File: config.mk
export PLATFORM = asap7
export DESIGN_NAME = snake_dir_scheduler
export DESIGN_NICKNAME = d
export VERILOG_FILES = /design/src/rtl/snake_ctrl_pkg.sv /design/src/rtl/dir_cmd_fifo.sv /design/src/rtl/snake_dir_scheduler.sv
export SDC_FILE = /design/constraint.sdc
export NUM_CORES = 1
export LEC_CHECK = 0
export BUFFER_PORTS_ARGS = -buffer_cell BUFx2_ASAP7_75t_R
export CAP_MARGIN = 20
export CORE_MARGIN = 1.5
export CORE_UTILIZATION = 43
export CORNER = BC
export DETAILED_ROUTE_END_ITERATION = 8
export GPL_TIMING_DRIVEN = 0
export SYNTH_ARGS = -nofsm -noshare
export SYNTH_HDL_FRONTEND = slang
export SYNTH_SLANG_ARGS = --single-unit
File: constraint.sdc
# times in ps, capacitances in fF
create_clock -name i_clk -period 540 [get_ports i_clk]
set_input_delay 27 -clock i_clk [delete_from_list [all_inputs] [get_ports i_clk]]
set_output_delay 27 -clock i_clk [all_outputs]
set_load 2 [all_outputs]
File: src/rtl/snake_ctrl_pkg.sv
// Shared definitions for the snake direction scheduler: direction codes,
// FSM state encoding and the opposite-direction helper.
package snake_ctrl_pkg;

   localparam logic [2:0] DIR_NONE  = 3'b000;
   localparam logic [2:0] DIR_UP    = 3'b001;
   localparam logic [2:0] DIR_DOWN  = 3'b010;
   localparam logic [2:0] DIR_LEFT  = 3'b011;
   localparam logic [2:0] DIR_RIGHT = 3'b100;

   typedef enum logic [1:0] {
      ST_IDLE  = 2'b00,
      ST_RUN   = 2'b01,
      ST_PAUSE = 2'b10,
      ST_HALT  = 2'b11
   } state_e;

   // True when a and b are the two halves of an opposite pair.
   function automatic logic is_opposite(input logic [2:0] a, input logic [2:0] b);
      logic r;
      case ({a, b})
         6'b001_010: r = 1'b1;
         6'b010_001: r = 1'b1;
         6'b011_100: r = 1'b1;
         6'b100_011: r = 1'b1;
         default:    r = 1'b0;
      endcase
      return r;
   endfunction

endpackage

File: src/rtl/dir_cmd_fifo.sv
// Small synchronous FIFO holding pending 3-bit direction commands.
// Pointers carry one extra bit so full and empty are distinguishable.
module dir_cmd_fifo
   import snake_ctrl_pkg::*;
#(
   parameter int DEPTH = 4
) (
   input  logic       i_clk,
   input  logic       i_rst_n,
   input  logic       i_push,
   input  logic       i_pop,
   input  logic       i_flush,
   input  logic [2:0] i_din,
   output logic [2:0] o_dout,
   output logic       o_full,
   output logic       o_empty
);

   localparam int AW = $clog2(DEPTH);

   logic [AW:0]  r_wptr;
   logic [AW:0]  r_rptr;
   logic [2:0]   r_mem [DEPTH];
   logic         w_do_pop;
   logic         w_do_push;

   assign o_empty   = (r_wptr == r_rptr);
   assign o_full    = (r_wptr[AW] != r_rptr[AW]) && (r_wptr[AW-1:0] == r_rptr[AW-1:0]);
   // A pop on an empty queue is ignored; a push into a full queue only
   // succeeds when a pop frees a slot in the same cycle.
   assign w_do_pop  = i_pop & ~o_empty;
   assign w_do_push = i_push & (~o_full | w_do_pop);
   assign o_dout    = r_mem[r_rptr[AW-1:0]];

   // Pointer update; flush empties the queue and overrides push/pop.
   always_ff @(posedge i_clk or negedge i_rst_n) begin
      if (!i_rst_n) begin
         r_wptr <= '0;
         r_rptr <= '0;
      end else if (i_flush) begin
         r_wptr <= '0;
         r_rptr <= '0;
      end else begin
         if (w_do_push) r_wptr <= r_wptr + (AW+1)'(1);
         if (w_do_pop)  r_rptr <= r_rptr + (AW+1)'(1);
      end
   end

   // Storage write.
   always_ff @(posedge i_clk or negedge i_rst_n) begin
      if (!i_rst_n) begin
         for (int i = 0; i < DEPTH; i++) r_mem[i] <= DIR_NONE;
      end else if (w_do_push && !i_flush) begin
         r_mem[r_wptr[AW-1:0]] <= i_din;
      end
   end

endmodule

File: src/rtl/snake_dir_scheduler.sv
// Game-step scheduler: captures button edges into a command queue, applies at
// most one legal direction change per step and drives the control mux.
module snake_dir_scheduler
   import snake_ctrl_pkg::*;
#(
   parameter int TICK_DIV   = 25_000_000,
   parameter int FIFO_DEPTH = 4
) (
   input  logic       i_clk,
   input  logic       i_rst_n,
   input  logic       i_btn_up,
   input  logic       i_btn_down,
   input  logic       i_btn_left,
   input  logic       i_btn_right,
   input  logic       i_btn_pause,
   input  logic       i_game_over,
   output logic       o_sel,
   output logic [2:0] o_ctrl,
   output logic [2:0] o_cur_dir,
   output logic       o_tick,
   output logic       o_q_full,
   output logic       o_overflow
);

   localparam int              CW     = $clog2(TICK_DIV);
   localparam logic [CW-1:0]   C_TMAX = CW'(TICK_DIV - 1);

   state_e        r_state;
   state_e        w_state_nxt;
   logic [4:0]    r_btn;
   logic [4:0]    r_btn_prev;
   logic [4:0]    w_edge;
   logic [2:0]    w_dir;
   logic          w_dir_vld;
   logic [CW-1:0] r_cnt;
   logic          w_tick;
   logic          w_step;
   logic          w_push;
   logic          w_pop;
   logic          w_flush;
   logic          w_full;
   logic          w_empty;
   logic [2:0]    w_fifo_dout;
   logic [2:0]    w_dir_nxt;
   logic          r_sel;
   logic [2:0]    r_ctrl;
   logic [2:0]    r_cur_dir;
   logic          r_overflow;

   // Button sampling: current and previous registered levels for edge detect.
   always_ff @(posedge i_clk or negedge i_rst_n) begin
      if (!i_rst_n) begin
         r_btn      <= 5'b00000;
         r_btn_prev <= 5'b00000;
      end else begin
         r_btn      <= {i_btn_pause, i_btn_right, i_btn_left, i_btn_down, i_btn_up};
         r_btn_prev <= r_btn;
      end
   end

   assign w_edge = r_btn & ~r_btn_prev;

   // Priority pick among simultaneous direction edges: UP > DOWN > LEFT > RIGHT.
   always_comb begin
      w_dir     = DIR_NONE;
      w_dir_vld = 1'b1;
      if (w_edge[0])      w_dir = DIR_UP;
      else if (w_edge[1]) w_dir = DIR_DOWN;
      else if (w_edge[2]) w_dir = DIR_LEFT;
      else if (w_edge[3]) w_dir = DIR_RIGHT;
      else                w_dir_vld = 1'b0;
   end

   assign w_tick  = (r_state == ST_RUN) && (r_cnt == C_TMAX);
   assign w_step  = w_tick & ~i_game_over;
   assign w_push  = w_dir_vld & ~i_game_over & ((r_state == ST_IDLE) || (r_state == ST_RUN));
   assign w_pop   = w_step & ~w_empty;
   assign w_flush = (r_state == ST_HALT) | i_game_over;

   dir_cmd_fifo #(.DEPTH(FIFO_DEPTH)) u_fifo (
      .i_clk   (i_clk),
      .i_rst_n (i_rst_n),
      .i_push  (w_push),
      .i_pop   (w_pop),
      .i_flush (w_flush),
      .i_din   (w_dir),
      .o_dout  (w_fifo_dout),
      .o_full  (w_full),
      .o_empty (w_empty)
   );

   // FSM state register.
   always_ff @(posedge i_clk or negedge i_rst_n) begin
      if (!i_rst_n) r_state <= ST_IDLE;
      else          r_state <= w_state_nxt;
   end

   // FSM next state; game_over forces HALT from anywhere.
   always_comb begin
      w_state_nxt = r_state;
      if (i_game_over) begin
         w_state_nxt = ST_HALT;
      end else begin
         case (r_state)
            ST_IDLE:  w_state_nxt = w_dir_vld ? ST_RUN : ST_IDLE;
            ST_RUN:   w_state_nxt = w_edge[4] ? ST_PAUSE : ST_RUN;
            ST_PAUSE: w_state_nxt = w_edge[4] ? ST_RUN : ST_PAUSE;
            ST_HALT:  w_state_nxt = ST_HALT;
            default:  w_state_nxt = ST_IDLE;
         endcase
      end
   end

   // Step counter: runs in RUN, frozen in PAUSE, cleared otherwise.
   always_ff @(posedge i_clk or negedge i_rst_n) begin
      if (!i_rst_n) begin
         r_cnt <= '0;
      end else if (i_game_over) begin
         r_cnt <= '0;
      end else begin
         case (r_state)
            ST_RUN:   r_cnt <= (r_cnt == C_TMAX) ? '0 : r_cnt + CW'(1);
            ST_PAUSE: r_cnt <= r_cnt;
            default:  r_cnt <= '0;
         endcase
      end
   end

   // Direction chosen at this step: the popped entry unless it is a no-op or a reversal.
   always_comb begin
      w_dir_nxt = r_cur_dir;
      if (w_pop && (w_fifo_dout != DIR_NONE) && (w_fifo_dout != r_cur_dir) &&
          !is_opposite(w_fifo_dout, r_cur_dir)) begin
         w_dir_nxt = w_fifo_dout;
      end else begin
         w_dir_nxt = r_cur_dir;
      end
   end

   // Output registers: one sel pulse per step with ctrl already holding the new direction.
   always_ff @(posedge i_clk or negedge i_rst_n) begin
      if (!i_rst_n) begin
         r_sel     <= 1'b0;
         r_ctrl    <= DIR_NONE;
         r_cur_dir <= DIR_RIGHT;
      end else begin
         r_sel <= w_step;
         if (w_step) begin
            r_ctrl    <= w_dir_nxt;
            r_cur_dir <= w_dir_nxt;
         end
      end
   end

   // Sticky overflow: a push was dropped because the queue was full.
   always_ff @(posedge i_clk or negedge i_rst_n) begin
      if (!i_rst_n)                         r_overflow <= 1'b0;
      else if (w_push && w_full && !w_pop)  r_overflow <= 1'b1;
   end

   assign o_sel      = r_sel;
   assign o_ctrl     = r_ctrl;
   assign o_cur_dir  = r_cur_dir;
   assign o_tick     = w_tick;
   assign o_q_full   = w_full;
   assign o_overflow = r_overflow;

endmodule

File: asap7_excerpts/config.mk
# Excerpt of asap7/config.mk
# A value set with ?= is a default, which the design's own settings replace.
export DONT_USE_CELLS          = *x1p*_ASAP7* *xp*_ASAP7*
export DONT_USE_CELLS          += SDF* ICG*
export PLACE_DENSITY ?= 0.60
export MIN_ROUTING_LAYER       ?= M2
export MIN_CLK_ROUTING_LAYER   ?= M4
export MAX_ROUTING_LAYER       ?= M7
File: asap7_excerpts/tech.lef
# Excerpt of asap7/lef/asap7_tech_1x_201209.lef
LAYER M2
  TYPE ROUTING ;
  DIRECTION HORIZONTAL ;
  WIDTH 0.018 ;
  PITCH 0.045 0.036 ;
END M2
LAYER M3
  TYPE ROUTING ;
  DIRECTION VERTICAL ;
  PITCH 0.036 ;
  WIDTH 0.018 ;
END M3
LAYER M4
  TYPE ROUTING ;
  DIRECTION HORIZONTAL ;
  PITCH 0.048 ;
  WIDTH 0.024 ;
END M4
LAYER M5
  TYPE ROUTING ;
  DIRECTION VERTICAL ;
  PITCH 0.048 ;
  WIDTH 0.024 ;
END M5
LAYER M6
  TYPE ROUTING ;
  DIRECTION HORIZONTAL ;
  PITCH 0.064 ;
  WIDTH 0.032 ;
END M6
LAYER M7
  TYPE ROUTING ;
  DIRECTION VERTICAL ;
  PITCH 0.064 ;
  WIDTH 0.032 ;
  TYPE ROUTING ;
  DIRECTION VERTICAL ;
END M7
# Excerpt of asap7/lef/asap7sc7p5t_28_R_1x_220121a.lef
SITE asap7sc7p5t
  CLASS CORE ;
  SIZE 0.054 BY 0.270 ;
END asap7sc7p5t
File: asap7_excerpts/setRC.tcl
# Excerpt of asap7/setRC.tcl
# Resistance in kohm and capacitance in fF, per um of wire. Final timing uses extracted values instead.
set_layer_rc -layer M2 -resistance 4.62311E-02 -capacitance 1.84542E-01
set_layer_rc -layer M3 -resistance 3.63251E-02 -capacitance 1.53955E-01
set_layer_rc -layer M4 -resistance 2.03083E-02 -capacitance 1.89434E-01
set_layer_rc -layer M5 -resistance 1.93005E-02 -capacitance 1.71593E-01
set_layer_rc -layer M6 -resistance 1.18619E-02 -capacitance 1.76146E-01
set_layer_rc -layer M7 -resistance 1.25311E-02 -capacitance 1.47030E-01
set_wire_rc -signal -resistance 3.23151E-02 -capacitance 1.73323E-01
set_wire_rc -clock -resistance 5.13971E-02 -capacitance 1.44549E-01
File: asap7_excerpts/cells.lib
/* Excerpt of the cell library that the flow read, with its values unchanged. It holds, for a
   selection of cell families, the type with the most instances after synthesis of the first run. It
   also covers part of the worst setup path after synthesis of the first run. Some of that path's
   arcs have their delay table, in full. Further tables are examples, with their first few index
   points only. Units and nominal conditions, the same in each file, are given once. Other cells,
   attributes and tables are omitted. */
/* asap7/lib/NLDM/asap7sc7p5t_INVBUF_RVT_FF_nldm_220122.lib.gz */
library (asap7sc7p5t_INVBUF_RVT_FF_nldm_211120) {
  delay_model : table_lookup;
  capacitive_load_unit (1,ff);
  leakage_power_unit : "1pW";
  time_unit : "1ps";
  voltage_unit : "1V";
  nom_temperature : 0;
  nom_voltage : 0.77;
  operating_conditions (PVT_0P77V_0C) {
    process : 1;
    temperature : 0;
    voltage : 0.77;
  }
  cell (INVx1_ASAP7_75t_R) {
    area : 0.04374;
    leakage_power () {
      value : 32.6162;
    }
    pin (Y) {
      direction : output;
      function : "!A";
    }
    pin (A) {
      direction : input;
      capacitance : 0.683716;
    }
  }
}
/* asap7/lib/NLDM/asap7sc7p5t_SIMPLE_RVT_FF_nldm_211120.lib.gz */
library (asap7sc7p5t_SIMPLE_RVT_FF_nldm_250407) {
  lu_table_template (delay_template_7x7) {
    variable_1 : input_net_transition;
    variable_2 : total_output_net_capacitance;
  }
  cell (AND2x4_ASAP7_75t_R) {
    area : 0.1458;
    pin (Y) {
      direction : output;
      function : "(A * B)";
      timing () {
        related_pin : "B";
        timing_sense : positive_unate;
        timing_type : combinational;
        cell_rise (delay_template_7x7) {
          index_1 ("5, 10, 20, 40, 80, 160, 320");
          index_2 ("2.88, 5.76, 11.52, 23.04, 46.08, 92.16, 184.32");
          values ( \
            "14.0492, 16.5452, 20.8609, 28.7808, 44.1583, 74.7182, 135.736", \
            "15.5063, 17.9984, 22.314, 30.2444, 45.6274, 76.1916, 137.231", \
            "18.0845, 20.5913, 24.9055, 32.8447, 48.2361, 78.8027, 139.829", \
            "21.4356, 23.9774, 28.3677, 36.4382, 51.8432, 82.4045, 143.436", \
            "25.8018, 28.368, 32.7724, 40.7737, 56.2754, 86.9663, 148", \
            "31.0228, 33.8, 38.2879, 46.2863, 61.7711, 92.3017, 153.415", \
            "36.722, 39.8837, 44.7788, 52.8986, 68.2832, 98.8478, 159.849" \
          );
        }
      }
    }
    pin (A) {
      direction : input;
      capacitance : 1.12829;
    }
    pin (B) {
      direction : input;
      capacitance : 1.0873;
    }
  }
  cell (AND3x1_ASAP7_75t_R) {
    area : 0.08748;
    cell_leakage_power : 64.4823;
    leakage_power () {
      value : 64.4823;
    }
    pin (Y) {
      direction : output;
      function : "(A * B * C)";
    }
    pin (A) {
      direction : input;
      capacitance : 0.653322;
    }
    pin (B) {
      direction : input;
      capacitance : 0.612447;
    }
    pin (C) {
      direction : input;
      capacitance : 0.645417;
    }
  }
  cell (NAND2x1_ASAP7_75t_R) {
    area : 0.08748;
    cell_leakage_power : 73.0228;
    leakage_power () {
      value : 73.0228;
    }
    pin (Y) {
      direction : output;
      function : "(!A) + (!B)";
    }
    pin (A) {
      direction : input;
      capacitance : 1.07898;
    }
    pin (B) {
      direction : input;
      capacitance : 1.08055;
    }
  }
  cell (OR4x1_ASAP7_75t_R) {
    area : 0.10206;
    pin (Y) {
      direction : output;
      function : "(A) + (B) + (C) + (D)";
      timing () {
        related_pin : "D";
        timing_sense : positive_unate;
        timing_type : combinational;
        cell_fall (delay_template_7x7) {
          index_1 ("5, 10, 20, 40, 80, 160, 320");
          index_2 ("0.72, 1.44, 2.88, 5.76, 11.52, 23.04, 46.08");
          values ( \
            "25.4774, 28.3551, 33.0621, 40.9857, 55.1036, 82.0395, 135.341", \
            "26.2724, 29.148, 33.85, 41.7729, 55.8902, 82.8226, 136.125", \
            "27.7786, 30.6621, 35.3639, 43.2724, 57.4055, 84.3501, 137.654", \
            "30.1552, 33.0999, 37.8695, 45.8455, 59.9948, 86.9274, 140.229", \
            "33.5614, 36.5843, 41.473, 49.6212, 63.9987, 91.0379, 144.367", \
            "39.403, 42.5948, 47.7187, 56.1561, 70.6351, 97.8213, 151.307", \
            "50.4451, 53.9127, 59.4377, 68.282, 83.3181, 110.779, 164.325" \
          );
        }
      }
    }
    pin (A) {
      direction : input;
      capacitance : 0.65693;
    }
    pin (B) {
      direction : input;
      capacitance : 0.613645;
    }
    pin (C) {
      direction : input;
      capacitance : 0.612334;
    }
    pin (D) {
      direction : input;
      capacitance : 0.630443;
    }
  }
  cell (XOR2x2_ASAP7_75t_R) {
    area : 0.16038;
    pin (Y) {
      direction : output;
      function : "(A * !B) + (!A * B)";
      timing () {
        related_pin : "B";
        timing_sense : non_unate;
        timing_type : combinational;
        cell_rise (delay_template_7x7) {
          index_1 ("5, 10, 20, 40, 80, 160, 320");
          index_2 ("1.44, 2.88, 5.76, 11.52, 23.04, 46.08, 92.16");
          values ( \
            "23.7563, 26.3745, 30.8549, 38.8895, 54.2573, 84.6917, 145.422", \
            "25.3921, 28.0178, 32.4869, 40.5247, 55.8974, 86.3347, 147.082", \
            "28.3523, 30.9757, 35.4471, 43.4804, 58.8523, 89.293, 150.045", \
            "32.7811, 35.3928, 39.8584, 47.8967, 63.2699, 93.7107, 154.458", \
            "39.2371, 41.8523, 46.3264, 54.3679, 69.7531, 100.177, 160.907", \
            "48.7828, 51.403, 55.8866, 63.9474, 79.327, 109.777, 170.522", \
            "63.5591, 66.2051, 70.6985, 78.7952, 94.2042, 124.651, 185.44" \
          );
        }
      }
    }
    pin (A) {
      direction : input;
      capacitance : 0.995826;
    }
    pin (B) {
      direction : input;
      capacitance : 1.08174;
    }
  }
}
/* asap7/lib/NLDM/asap7sc7p5t_SEQ_RVT_FF_nldm_220123.lib */
library (asap7sc7p5t_SEQ_RVT_FF_nldm_220123) {
  power_lut_template (passive_power_template_7x1) {
    variable_1 : input_transition_time;
  }
  cell (DFFASRHQNx1_ASAP7_75t_R) {
    area : 0.37908;
    leakage_power () {
      value : 190.671;
    }
    pin (QN) {
      direction : output;
      function : "IQN";
    }
    pin (CLK) {
      direction : input;
      capacitance : 0.503152;
      internal_power () {
        when : "(!D * !RESETN * !SETN * !QN)";
        rise_power (passive_power_template_7x1) {
          index_1 ("5, 10");
          values ( \
            "0.3345, 0.32966" \
          );
        }
      }
    }
    pin (D) {
      direction : input;
      capacitance : 0.623429;
    }
    pin (RESETN) {
      direction : input;
      capacitance : 0.802909;
    }
    pin (SETN) {
      direction : input;
      capacitance : 1.16446;
    }
    ff (IQN,IQNN) {
      clear : "!SETN";
      clocked_on : "CLK";
      next_state : "!D";
      preset : "!RESETN";
    }
  }
}
* Cells and area after synthesis of the first run, for the excerpt's cell types
Instances and area:
- DFFASRHQNx1 | number 61, area 23.124 um^2
- INVx1 | number 29, area 1.268 um^2
- AND3x1 | number 27, area 2.362 um^2
- NAND2x1 | number 21, area 1.837 um^2
- XOR2x2 | number 7, area 1.123 um^2
- OR4x1 | number 5, area 0.510 um^2
- AND2x4 | number 2, area 0.292 um^2
- other types (26) | number 163, area 17.890 um^2
- total | number 315, area 48.406 um^2

* Worst setup path after synthesis of the first run, arc by arc
No wires, ideal clock.
Start of the path: path type reg2reg, clock arrival at the launching flip-flop 0.0 ps
Arcs:
- DFFASRHQNx1 | pins CLK -> QN, edge in and out rise -> fall, slew at the input 0.0 ps, output load 3.46 fF, arc delay 47.2 ps
- OR4x1 | pins D -> Y, edge in and out fall -> fall, slew at the input 29.6 ps, output load 1.92 fF, arc delay 33.4 ps
- OR5x1 | pins E -> Y, edge in and out fall -> fall, slew at the input 16.3 ps, output load 2.41 fF, arc delay 39.9 ps
- OR3x1 | pins B -> Y, edge in and out fall -> fall, slew at the input 20.5 ps, output load 4.63 fF, arc delay 33.9 ps
- OR4x1 | pins C -> Y, edge in and out fall -> fall, slew at the input 27.2 ps, output load 4.62 fF, arc delay 41.2 ps
- OR3x1 | pins C -> Y, edge in and out fall -> fall, slew at the input 29.2 ps, output load 1.68 fF, arc delay 26.8 ps
- XOR2x2 | pins B -> Y, edge in and out fall -> rise, slew at the input 13.6 ps, output load 1.09 fF, arc delay 25.8 ps
- AND2x4 | pins B -> Y, edge in and out rise -> rise, slew at the input 8.0 ps, output load 0.62 fF, arc delay 13.0 ps
At the end point: arrival time 261.1 ps, required time 525.4 ps, path slack 264.3 ps

==> run_results.csv, run 1 <==
group,metric,value,unit
power,comb_power_share,0.161,
worst_hold_path,min_path_cells,3,
critical_path,reg2regPathDepth,7,
placed_design,place_ws,248,ps
logic_synthesis,yosysWarnings,1,
route,vias_per_cell,6.34,
critical_path,cpPeakStageDelay,56,ps
timing,finalSetupViolCount,0,
power,power_frac_seq,0.378,
floorplanning,die_y,13.6,um
clocking,post-cts-setup-buffer-count,0,
worst_hold_path,hp-start,"i_game_over",
power,vdd_drop_max,1.91,mV
route,drc,0,
logic_synthesis,ys_types,33,
critical_path,path_cells,"OR4x1, OR5x1, OR3x1, OR4x1, OR3x1, XOR2x2, AND2x4",
layout,area_delta_synth_final,18.9,%
outcome,status,"complete, no violations",
route,drt-wirelength-per-cell,1.59,um
floorplanning,die_area,185,sq um
timing,slew_violations,0,
layout,final_nets,426,
logic_synthesis,seq_area_frac_synth,0.478,
logic_synthesis,yosys.area.top_type,"DFFASRHQNx1",
clocking,cts_tree,"done",
power,power_density,5540,nW/um^2
timing,finalCritPeriodShare,0.552,
route,vias,3162,
critical_path,startpoint_type,"register",
critical_path,cp_top_family,"simple AND/OR/NAND/NOR gates",
critical_path,crit_required,573,ps
power,p_sw,93.9,uW
clocking,ctsResizeCount,0,
clocking,path_clk_slew,23,ps
clocking,cts_buffers,9,
clocking,clockBufferDepth,2,
timing,worst_slew_pin_slew,210,ps
route,firstDrtPassIters,4,
logic_synthesis,synthTopCellsByCount,"DFFASRHQNx1 (61), INVx1 (29), AND3x1 (27)",
global_routing,grt_max_degree,62,
route,drt_first_iter_violations,57,
logic_synthesis,synth_top_area_frac,0.478,
clocking,root_buffer,"BUFx2",
layout,fin_cells,499,
worst_hold_path,worstHoldPathType,"in -> reg",
clocking,clock_latency,45,ps
layout,n_antenna_cell,0,
critical_path,cp.arrival,331,ps
critical_path,rr_endpoint,"r_cnt[22]$_DFFE_PN0P_",
timing,layout_min_cycle_time,298,ps
floorplanning,start_util,0.446,
timing,fin_skew,3.80,ps
timing,whs,3.89,ps
critical_path,cp_max_fo,6,
logic_synthesis,synth_area_leaders,"DFFASRHQNx1 (48%), AND3x1 (4.9%), AND2x2 (4.5%), NAND2x1 (3.8%), OR3x1 (3.3%)",
layout,drive_gt1_frac,0.312,
timing,finalHoldViolCount,0,
power,p_int,225,uW
critical_path,r2r-start,"r_cnt[0]$_DFFE_PN0P_",
timing,clock.fmax,3.36,GHz
route,wirelength,795,um
global_routing,grt_pass1_vias,2850,
timing,final.setup.tns,0,ps
global_routing,grt_overflow,0,
logic_synthesis,syn_area,48.4,sq um
clocking,clkSinkCount,61,
floorplanning,fp-row-count,38,
route,ant_nets,0,
logic_synthesis,syn_area_per_cell,0.154,sq um
power,pwr-share-clk,0.461,
placed_design,gp_congestion,0.512,
power,power.leakage,28.2,nW
floorplanning,die_w,13.6,um
worst_hold_path,min_to,"r_state[1]$_DFF_PN0_",
timing,slew-limit-headroom,0.344,
power,switching_share,0.295,
logic_synthesis,syn_inst,315,
timing,setup_ws,242,ps
placed_design,dp_cells,468,
timing,rsz0062_at_grt,"no",
logic_synthesis,synth.most_common_cell,"DFFASRHQNx1",
placed_design,dpl.hpwl,573,um
global_routing,grt_usage,0.0558,
placed_design,portBuffers,17,
logic_synthesis,synthArstFlopShare,1.00,
global_routing,grt_pass1_wl,1310,um
clocking,htreeDepth,3,
floorplanning,ios,18,
critical_path,r2r_setup_slack,242,ps
run,maxCapViolCount,0,
logic_synthesis,ys_ff_latch,61,
critical_path,criticalPathCategory,"reg -> reg",
floorplanning,coreArea,109,sq um
critical_path,endpoint_kind,"register",
critical_path,path_buf_inv,0,
logic_synthesis,synth_top_flop_cell,"DFFASRHQNx1",
critical_path,slowest_stage,"DFFASRHQNx1",
-- stage by stage --
step	utilization	cell area, sq um	total power, mW
floorplan	-	51.0	0.165
global placement	0.502	54.5	0.173
detailed placement	0.502	54.5	0.173
CTS	0.527	57.2	0.320
global route	0.530	57.5	0.330
finish	0.530	57.5	0.319
-- timing repair --
action                                  in CTS  in global routing
hold buffers                                11                  4
endpoints found under the setup margin       0                  0
hold endpoints to repair                     5                  4
-- worst register-to-register path, stage by stage (launching register included) --
cell and delay [ps]:
DFFASRHQNx1 56, OR4x1 36, OR5x1 43, OR3x1 37, OR4x1 45, OR3x1 29, XOR2x2 26, AND2x4 13
-- area by class of cell --
class / count / area, sq um
Fill cell: 595 / 51.1
Multi-Input combinational cell: 215 / 23.3
Sequential cell: 61 / 23.1
Tie cell: 61 / 2.67
Timing Repair Buffer: 32 / 2.33
Tap cell: 76 / 2.22
Clock buffer: 15 / 1.88
Inverter: 29 / 1.27
Buffer: 9 / 0.656
Clock inverter: 1 / 0.0729
-- sequential cells by signal (all words and copies together) (netlist names) --
name	count
o_overflow	1
r_btn	5
r_btn_prev	5
o_sel	1
u_fifo.r_rptr	3
u_fifo.r_mem	12
r_cnt	25
o_cur_dir	1
u_fifo.r_wptr	3
r_state	2
o_ctrl	3
-- power by group through the flow --
| stage | clock, mW | combinational (mW) | sequential, mW |
|---|---|---|---|
| 6_report | 0.147 | 0.0512 | 0.121 |
| 5_1_grt | 0.155 | 0.0545 | 0.121 |
| 4_1_cts | 0.149 | 0.0507 | 0.121 |
| 3_5_place_dp | 0 | 0.0489 | 0.124 |
| 3_3_place_gp | 0 | 0.0485 | 0.124 |
| 2_1_floorplan | 0 | 0.0413 | 0.123 |
-- worst max-delay path by stage --
stage / slack, ps / from / end / depth (start not counted)
after floorplan: 264 / r_cnt[0]$_DFFE_PN0P_ / r_cnt[22]$_DFFE_PN0P_ / 7
after global placement: 250 / r_cnt[0]$_DFFE_PN0P_ / r_cnt[22]$_DFFE_PN0P_ / 7
after detailed placement: 248 / r_cnt[0]$_DFFE_PN0P_ / r_cnt[22]$_DFFE_PN0P_ / 7
after CTS: 244 / r_cnt[0]$_DFFE_PN0P_ / r_cnt[22]$_DFFE_PN0P_ / 7
after global routing: 235 / r_cnt[0]$_DFFE_PN0P_ / r_cnt[22]$_DFFE_PN0P_ / 7
final: 242 / r_cnt[0]$_DFFE_PN0P_ / r_cnt[22]$_DFFE_PN0P_ / 7
-- logic make-up after synthesis --
logic type | synth area share
compound gates | 0.183
flops | 0.478
buf+inv | 0.0398
xor+xnor | 0.0467
simple gates | 0.252
other cells | 0.000904
-- routing by layer --
layer / GRT usage / routed length, um / vias to the layer above / share of wire
M7: 0 / 0 / - / 0
M6: 0 / 0 / 0 / 0
M5: 0.0160 / 13 / 0 / 0.016
M4: 0.0186 / 55 / 17 / 0.069
M3: 0.102 / 370 / 136 / 0.47
M2: 0.138 / 355 / 1773 / 0.45
M1: - / - / 1236 / -
-- layout by cell type (no fill, tap or decap), drive strengths merged --
cell type	netlist	layout
NOR3	1	1
AO22	1	1
AND2	27	27
DFFASRHQN	61	61
AO221	1	1
OAI21	12	12
OR2	7	7
OR3	18	18
AOI22	3	3
AOI211	5	5
AO21	15	15
OA21	11	11
XNOR2	7	7
AO211	6	6
OR4	5	5
AO222	1	1
AOI21	6	6
XOR2	7	7
OR5	2	2
OA211	8	8
TIEHI	1	61
INV	29	30
NOR2	13	13
BUF	9	56
NAND3	1	1
NAND2	21	21
AND3	27	27
AND5	3	3
AND4	6	6
OA31	1	1
Power figures use the tool's default switching activity.
==> inputs of run 2 (changes only) <==
ABC_AREA = 1   (was default)
clock period = 240 ps   (was 540 ps; I/O delays follow)
==> run 2 against run 1 <==
Effect of this change:
- critical path type unchanged
- highest routed layer unchanged
- combinational power grew to 3.6 times the previous value
- synthesized cell count grew 31%
- die area grew 13%
- synthesized area grew 17%
- non-clock buffer count grew 17
- design area grew 16%
- first-iteration DRC count grew 68%
- global-route usage grew 0.46 points
- cell count grew 23%
- setup slack lost 240 ps
- critical endpoint is now r_cnt[23]$_DFFE_PN0P_
- clock-buffer cell count shrank 2
==> run_results.csv, run 2 <==
group,metric,value,unit
global_routing,grt_pass1_vias,3398,
logic_synthesis,ys_ff_latch,61,
timing,finalHoldViolCount,0,
logic_synthesis,synth.most_common_cell,"DFFASRHQNx1",
global_routing,grt_overflow,0,
layout,n_antenna_cell,0,
run,maxCapViolCount,0,
floorplanning,die_area,209,sq um
logic_synthesis,syn_area,56.5,sq um
timing,fin_skew,3.15,ps
route,firstDrtPassIters,4,
power,vdd_drop_max,3.85,mV
route,drt-wirelength-per-cell,1.57,um
global_routing,top_usage_layer,"M2",
global_routing,grtUsagem4,0.0180,
power,p_total,804,uW
logic_synthesis,syn_area_per_cell,0.137,sq um
critical_path,crit_top_cell,"NAND2x1",
timing,clock.fmax,4.28,GHz
clocking,path_clk_slew,16,ps
global_routing,grt_usage,0.0603,
critical_path,cp_max_fo,7,
critical_path,cpPeakStageDelay,55,ps
layout,largest-register,"r_cnt",
layout,multi_input_comb_area,29.1,sq um
timing,layout_min_cycle_time,233,ps
power,p_int,533,uW
layout,regArea,23.1,sq um
timing,finalCritPeriodShare,0.973,
route,ant_nets,0,
timing,whs,7.63,ps
logic_synthesis,yosysWarnings,1,
clocking,clockBufferDepth,2,
logic_synthesis,syn_inst,412,
route,wirelength,965,um
critical_path,r2r-start,"r_cnt[0]$_DFFE_PN0P_",
critical_path,endpoint_kind,"register",
critical_path,criticalPathCategory,"reg -> reg",
clocking,htreeDepth,3,
timing,slew-limit-headroom,0.359,
floorplanning,ios,18,
power,comb_power_share,0.227,
clocking,cts_tree,"done",
global_routing,use_m2,0.146,
floorplanning,die_w,14.5,um
timing,finalSetupViolCount,0,
logic_synthesis,synthTopCellsByCount,"DFFASRHQNx1 (61), NAND2x1 (57), INVx1 (52)",
logic_synthesis,synth_top_flop_cell,"DFFASRHQNx1",
logic_synthesis,seq_area_frac_synth,0.409,
power,power_frac_seq,0.361,
logic_synthesis,synthArstFlopShare,1.00,
placed_design,dpl.hpwl,706,um
logic_synthesis,synth_area_leaders,"DFFASRHQNx1 (41%), NAND2x1 (8.8%), NOR2x1 (7.3%), NAND3x1 (6.0%), OAI21x1 (5.0%)",
power,power.leakage,34.9,nW
power,switching_share,0.337,
critical_path,crit_required,272,ps
layout,fillers,731,
floorplanning,coreArea,130,sq um
route,drc,0,
power,power_density,12000,nW/um^2
layout,final_cell_mix,"DFFASRHQNx1 (61), TIEHIx1 (61), NAND2x1 (56)",
critical_path,slowest_stage,"DFFASRHQNx1",
clocking,clock_latency,47,ps
logic_synthesis,ys_types,34,
critical_path,cp.arrival,266,ps
global_routing,grt_max_degree,62,
layout,reg.largest.list,"r_cnt: 25 flops, u_fifo.r_mem: 12 flops",
layout,drive_gt1_frac,0.261,
floorplanning,die_y,14.5,um
layout,final_util,0.516,
timing,slew_violations,0,
critical_path,path_cells,"NOR2x2, NAND2x2, INVx1, AND4x1, AND3x2, NAND2x1, NOR2x1, NAND2x1, AOI21x1",
critical_path,startpoint_type,"register",
layout,final_nets,536,
layout,largest_register_ffs,25,
route,vias,3676,
clocking,cts_buffers,9,
route,vias_per_cell,5.97,
logic_synthesis,yosys.area.top_type,"DFFASRHQNx1",
placed_design,gp_congestion,0.529,
clocking,root_buffer,"BUFx4",
global_routing,grt_use_m3,0.110,
route,drt_first_iter_violations,96,
outcome,status,"complete, no violations",
timing,worst_slew_pin_slew,205,ps
placed_design,portBuffers,17,
critical_path,crit_start,"r_cnt[0]$_DFFE_PN0P_",
floorplanning,start_util,0.435,
power,pwr-share-clk,0.412,
global_routing,grt_pass1_wl,1620,um
floorplanning,fp-row-count,42,
worst_hold_path,worstHoldPathType,"in -> async",
logic_synthesis,synth_top_area_frac,0.409,
clocking,clkSinkCount,61,
power,p_sw,271,uW
layout,area_delta_synth_final,18.5,%
## run 2: cell count changes after synthesis, moves of 11 or more
cell and change:
OR3x1 -16, AND2x2 -11, OAI21x1 +12, INVx1 +23, NAND3x1 +20, NAND2x1 +36, NOR2x1 +34
## run 2: power by group through the flow
stage | registers [mW] | clock network, mW | logic (mW)
final | 0.290 | 0.331 | 0.182
after global routing | 0.291 | 0.351 | 0.193
after CTS | 0.291 | 0.337 | 0.181
after detailed placement | 0.298 | 0 | 0.173
after global placement | 0.298 | 0 | 0.171
after floorplan | 0.295 | 0 | 0.151
## run 2: through the flow
stage	cell area (sq um)	instances	setup TNS [ps]	worst slack (ps)
after floorplan	59.2	472	0	22.4
after global placement	62.8	573	0	0.850
after detailed placement	62.8	573	-1.92	-0.963
after CTS	66.5	611	0	0.376
after global routing	67.0	616	-0.0858	-0.0432
final	67.0	616	0	6.55
## run 2: layout make-up
class                   count  share of cell area
well taps                  84              0.0366
tie cells                  61              0.0398
clock buffers              13              0.0259
plain buffers              13              0.0218
inverters                  64              0.0448
flip-flops and latches     61               0.345
repair buffers             45              0.0500
clock inverters             2             0.00239
multi-input cells         273               0.434
## run 2: kinds of logic (layout without fill, tap and decap cells)
logic type                count (synthesis)  in the layout  share of synthesized area
other                                     1             61                   0.000774
AOI/OAI and AO/OA                        70             70                      0.132
and+or+nand+nor                         197            197                      0.362
DFF                                      61             61                      0.409
buffers and inverters                    77            137                     0.0789
xor gates and xnor gates                  6              6                     0.0170
## run 2: worst max-delay path: cells and delay by family (launching register included)
family	cells	cell delay (ps)
compound gates	1	10
flops	1	55
buf+inv	1	12
simple gates	7	139
## run 2: repair_timing
item / in CTS / in global routing
gates resized for setup: 1 / 1
pin swaps: 1 / 2
endpoints found under the setup margin: 6 / 6
setup buffers: 0 / 5
hold buffers: 23 / 0
hold endpoints to repair: 9 / 0
## run 2: layer usage
metal | vias up | wire length [um]
M4 | 18 | 63
M5 | 0 | 25
M3 | 112 | 452
M6 | 0 | 0
M1 | 1471 | -
M7 | - | 0
M2 | 2075 | 424
## run 2: worst paths after layout
kind,cells past startpoint,slack (ps),to
hold reg to reg,1,34,r_btn_prev[3]$_DFF_PN0_
min in group i_clk,5,11,r_btn[2]$_DFF_PN0_
setup reg to reg,9,7,r_cnt[23]$_DFFE_PN0P_
hold / removal,1,8,o_ctrl[0]$_DFFE_PN0P_
max in group asynchronous,1,167,o_cur_dir[2]$_DFFE_PN1P_
setup / recovery,9,7,r_cnt[23]$_DFFE_PN0P_
==> inputs of run 3 (changes only) <==
CORE_MARGIN = 1   (was 1.5)
==> run 3 against run 2 <==
Effect of this change:
- cell count grew 0.32%
- register-to-register slack is essentially flat
- combinational power is essentially flat
- critical path depth is the same
- clock skew grew 0.82 ps
- the flow now finishes with violations (negative hold slack)
- clock-buffer cell count shrank 1
- critical path type unchanged
- largest power group unchanged
==> run_results.csv, run 3 (synthesized netlist as in run 2, its figures left out) <==
group,metric,value,unit
outcome,status,"complete, but fails checks",
outcome,violations,"negative hold slack",
route,vias_per_cell,5.95,
critical_path,startpoint_type,"register",
route,wl_m2,420,um
clocking,clkSinkCount,61,
timing,whs,-6.80,ps
route,drt-wirelength-per-cell,1.54,um
route,drc,0,
route,vias,3679,
route,drt_first_iter_violations,34,
timing,fin_skew,3.97,ps
critical_path,cp_max_fo,7,
placed_design,portBuffers,17,
placed_design,gp_congestion,0.513,
critical_path,cp.arrival,265,ps
power,vdd_drop_max,3.94,mV
floorplanning,ios,18,
floorplanning,start_util,0.437,
layout,stdcell_area,66.8,sq um
route,dr_wl_m4,64,um
timing,finalSetupViolCount,0,
route,firstDrtPassIters,6,
global_routing,grt_pass1_vias,3416,
timing,clock.fmax,4.31,GHz
worst_hold_path,worstHoldPathType,"in -> async",
timing,slew-limit-headroom,0.276,
timing,slew_violations,0,
critical_path,crit_required,273,ps
critical_path,criticalPathCategory,"reg -> reg",
layout,n_antenna_cell,0,
global_routing,grt_overflow,0,
route,ant_nets,0,
floorplanning,die_area,181,sq um
power,power_density,11700,nW/um^2
clocking,htreeDepth,3,
global_routing,grt_usage,0.0710,
global_routing,grt_max_degree,62,
critical_path,endpoint_kind,"register",
floorplanning,die_w,13.5,um
layout,drive_gt1_frac,0.264,
layout,reg.largest.list,"r_cnt: 25 flops, u_fifo.r_mem: 12 flops",
layout,area_delta_synth_final,18.3,%
route,top_layer,"M5",
placed_design,dpl.hpwl,696,um
floorplanning,die_y,13.5,um
clocking,root_buffer,"BUFx4",
timing,layout_min_cycle_time,232,ps
clocking,clock_latency,48,ps
clocking,path_clk_slew,18,ps
route,wirelength,951,um
route,dr_wl_m3,444,um
layout,largest_register_ffs,25,
global_routing,grt_pass1_wl,1620,um
clocking,cts_tree,"done",
layout,final_nets,537,
run,maxCapViolCount,0,
placed_design,post_dp_cell_area,62.8,sq um
floorplanning,fp-row-count,42,
layout,final_cell_mix,"DFFASRHQNx1 (61), TIEHIx1 (61), NAND2x1 (56)",
timing,finalCritPeriodShare,0.968,
timing,finalHoldViolCount,6,
timing,worst_slew_pin_slew,232,ps
layout,largest-register,"r_cnt",
clocking,clockBufferDepth,2,
floorplanning,coreArea,129,sq um
clocking,cts_buffers,9,
power,power.leakage,34.8,nW
==> run 3: changes by cell type in the layout (fill, tap and decap cells not counted) <==
cell,previous run,this run
INVx5,0,1
AND3x2,2,3
BUFx12,2,1
BUFx8,2,1
INVx4,1,2
BUFx2,46,47
AND3x4,1,0
BUFx3,7,8
==> run 3: layout make-up <==
type | instances | area, sq um
fill | 722 | 62.4
multi-input combinational | 273 | 29.0
sequential | 61 | 23.1
timing repair buffer | 46 | 3.44
inverter | 64 | 3.00
tie | 61 | 2.67
tap | 84 | 2.45
buffer | 13 | 1.46
clock buffer | 12 | 1.40
clock inverter | 4 | 0.350
==> run 3: repair_timing <==
action                                 CTS  global route
setup buffers                            0             6
endpoints found under the hold margin    9             0
gates resized for setup                  0             1
hold buffers                            23             0
pin swaps                                1             1
setup endpoints to repair                5            22
==> run 3: power by group <==
group,internal [mW],total (mW),switching (mW)
combinational,0.0714,0.183,0.112
clock,0.151,0.305,0.153
sequential,0.276,0.291,0.0157
total,0.498,0.779,0.281
==> run 3: final timing paths <==
kind                                 startpoint                           to  slack (ps)  depth (start not counted)
setup / recovery           r_cnt[0]$_DFFE_PN0P_        r_cnt[23]$_DFFE_PN0P_           8                          9
hold / removal                          i_rst_n  u_fifo.r_mem[9]$_DFFE_PN0P_          -7                          1
setup reg to reg           r_cnt[0]$_DFFE_PN0P_        r_cnt[23]$_DFFE_PN0P_           8                          9
hold reg to reg              r_btn[3]$_DFF_PN0_      r_btn_prev[3]$_DFF_PN0_          32                          1
max in group asynchronous               i_rst_n     o_cur_dir[2]$_DFFE_PN1P_         154                          1
min in group i_clk                  i_btn_right           r_btn[3]$_DFF_PN0_           9                          5
==> run 3: worst max-delay path, cell delays in order (launching register included) <==
cell and delay, ps:
DFFASRHQNx1 54, NOR2x2 15, NAND2x2 10, INVx1 12, AND4x1 38, AND3x2 33
NAND2x1 15, NOR2x1 15, NAND2x1 12, AOI21x1 10
==> run 3: per-layer routing <==
metal,GRT usage,vias to the layer above
M1,-,1474
M2,0.177,2056
M3,0.130,129
M4,0.0177,20
M5,0.0256,0
M6,0,0
M7,0,-
==> run 3: per-stage QoR <==
stage / util / total power, mW / std cells / worst slack (ps) / setup TNS, ps
2_1_floorplan: - / 0.446 / 472 / 22.4 / 0
3_3_place_gp: 0.486 / 0.469 / 573 / 2.15 / 0
3_5_place_dp: 0.486 / 0.471 / 573 / -0.430 / -1.02
4_1_cts: 0.513 / 0.781 / 612 / 0.103 / 0
5_1_grt: 0.517 / 0.809 / 618 / -0.0390 / -0.0390
6_report: 0.517 / 0.779 / 618 / 7.73 / 0
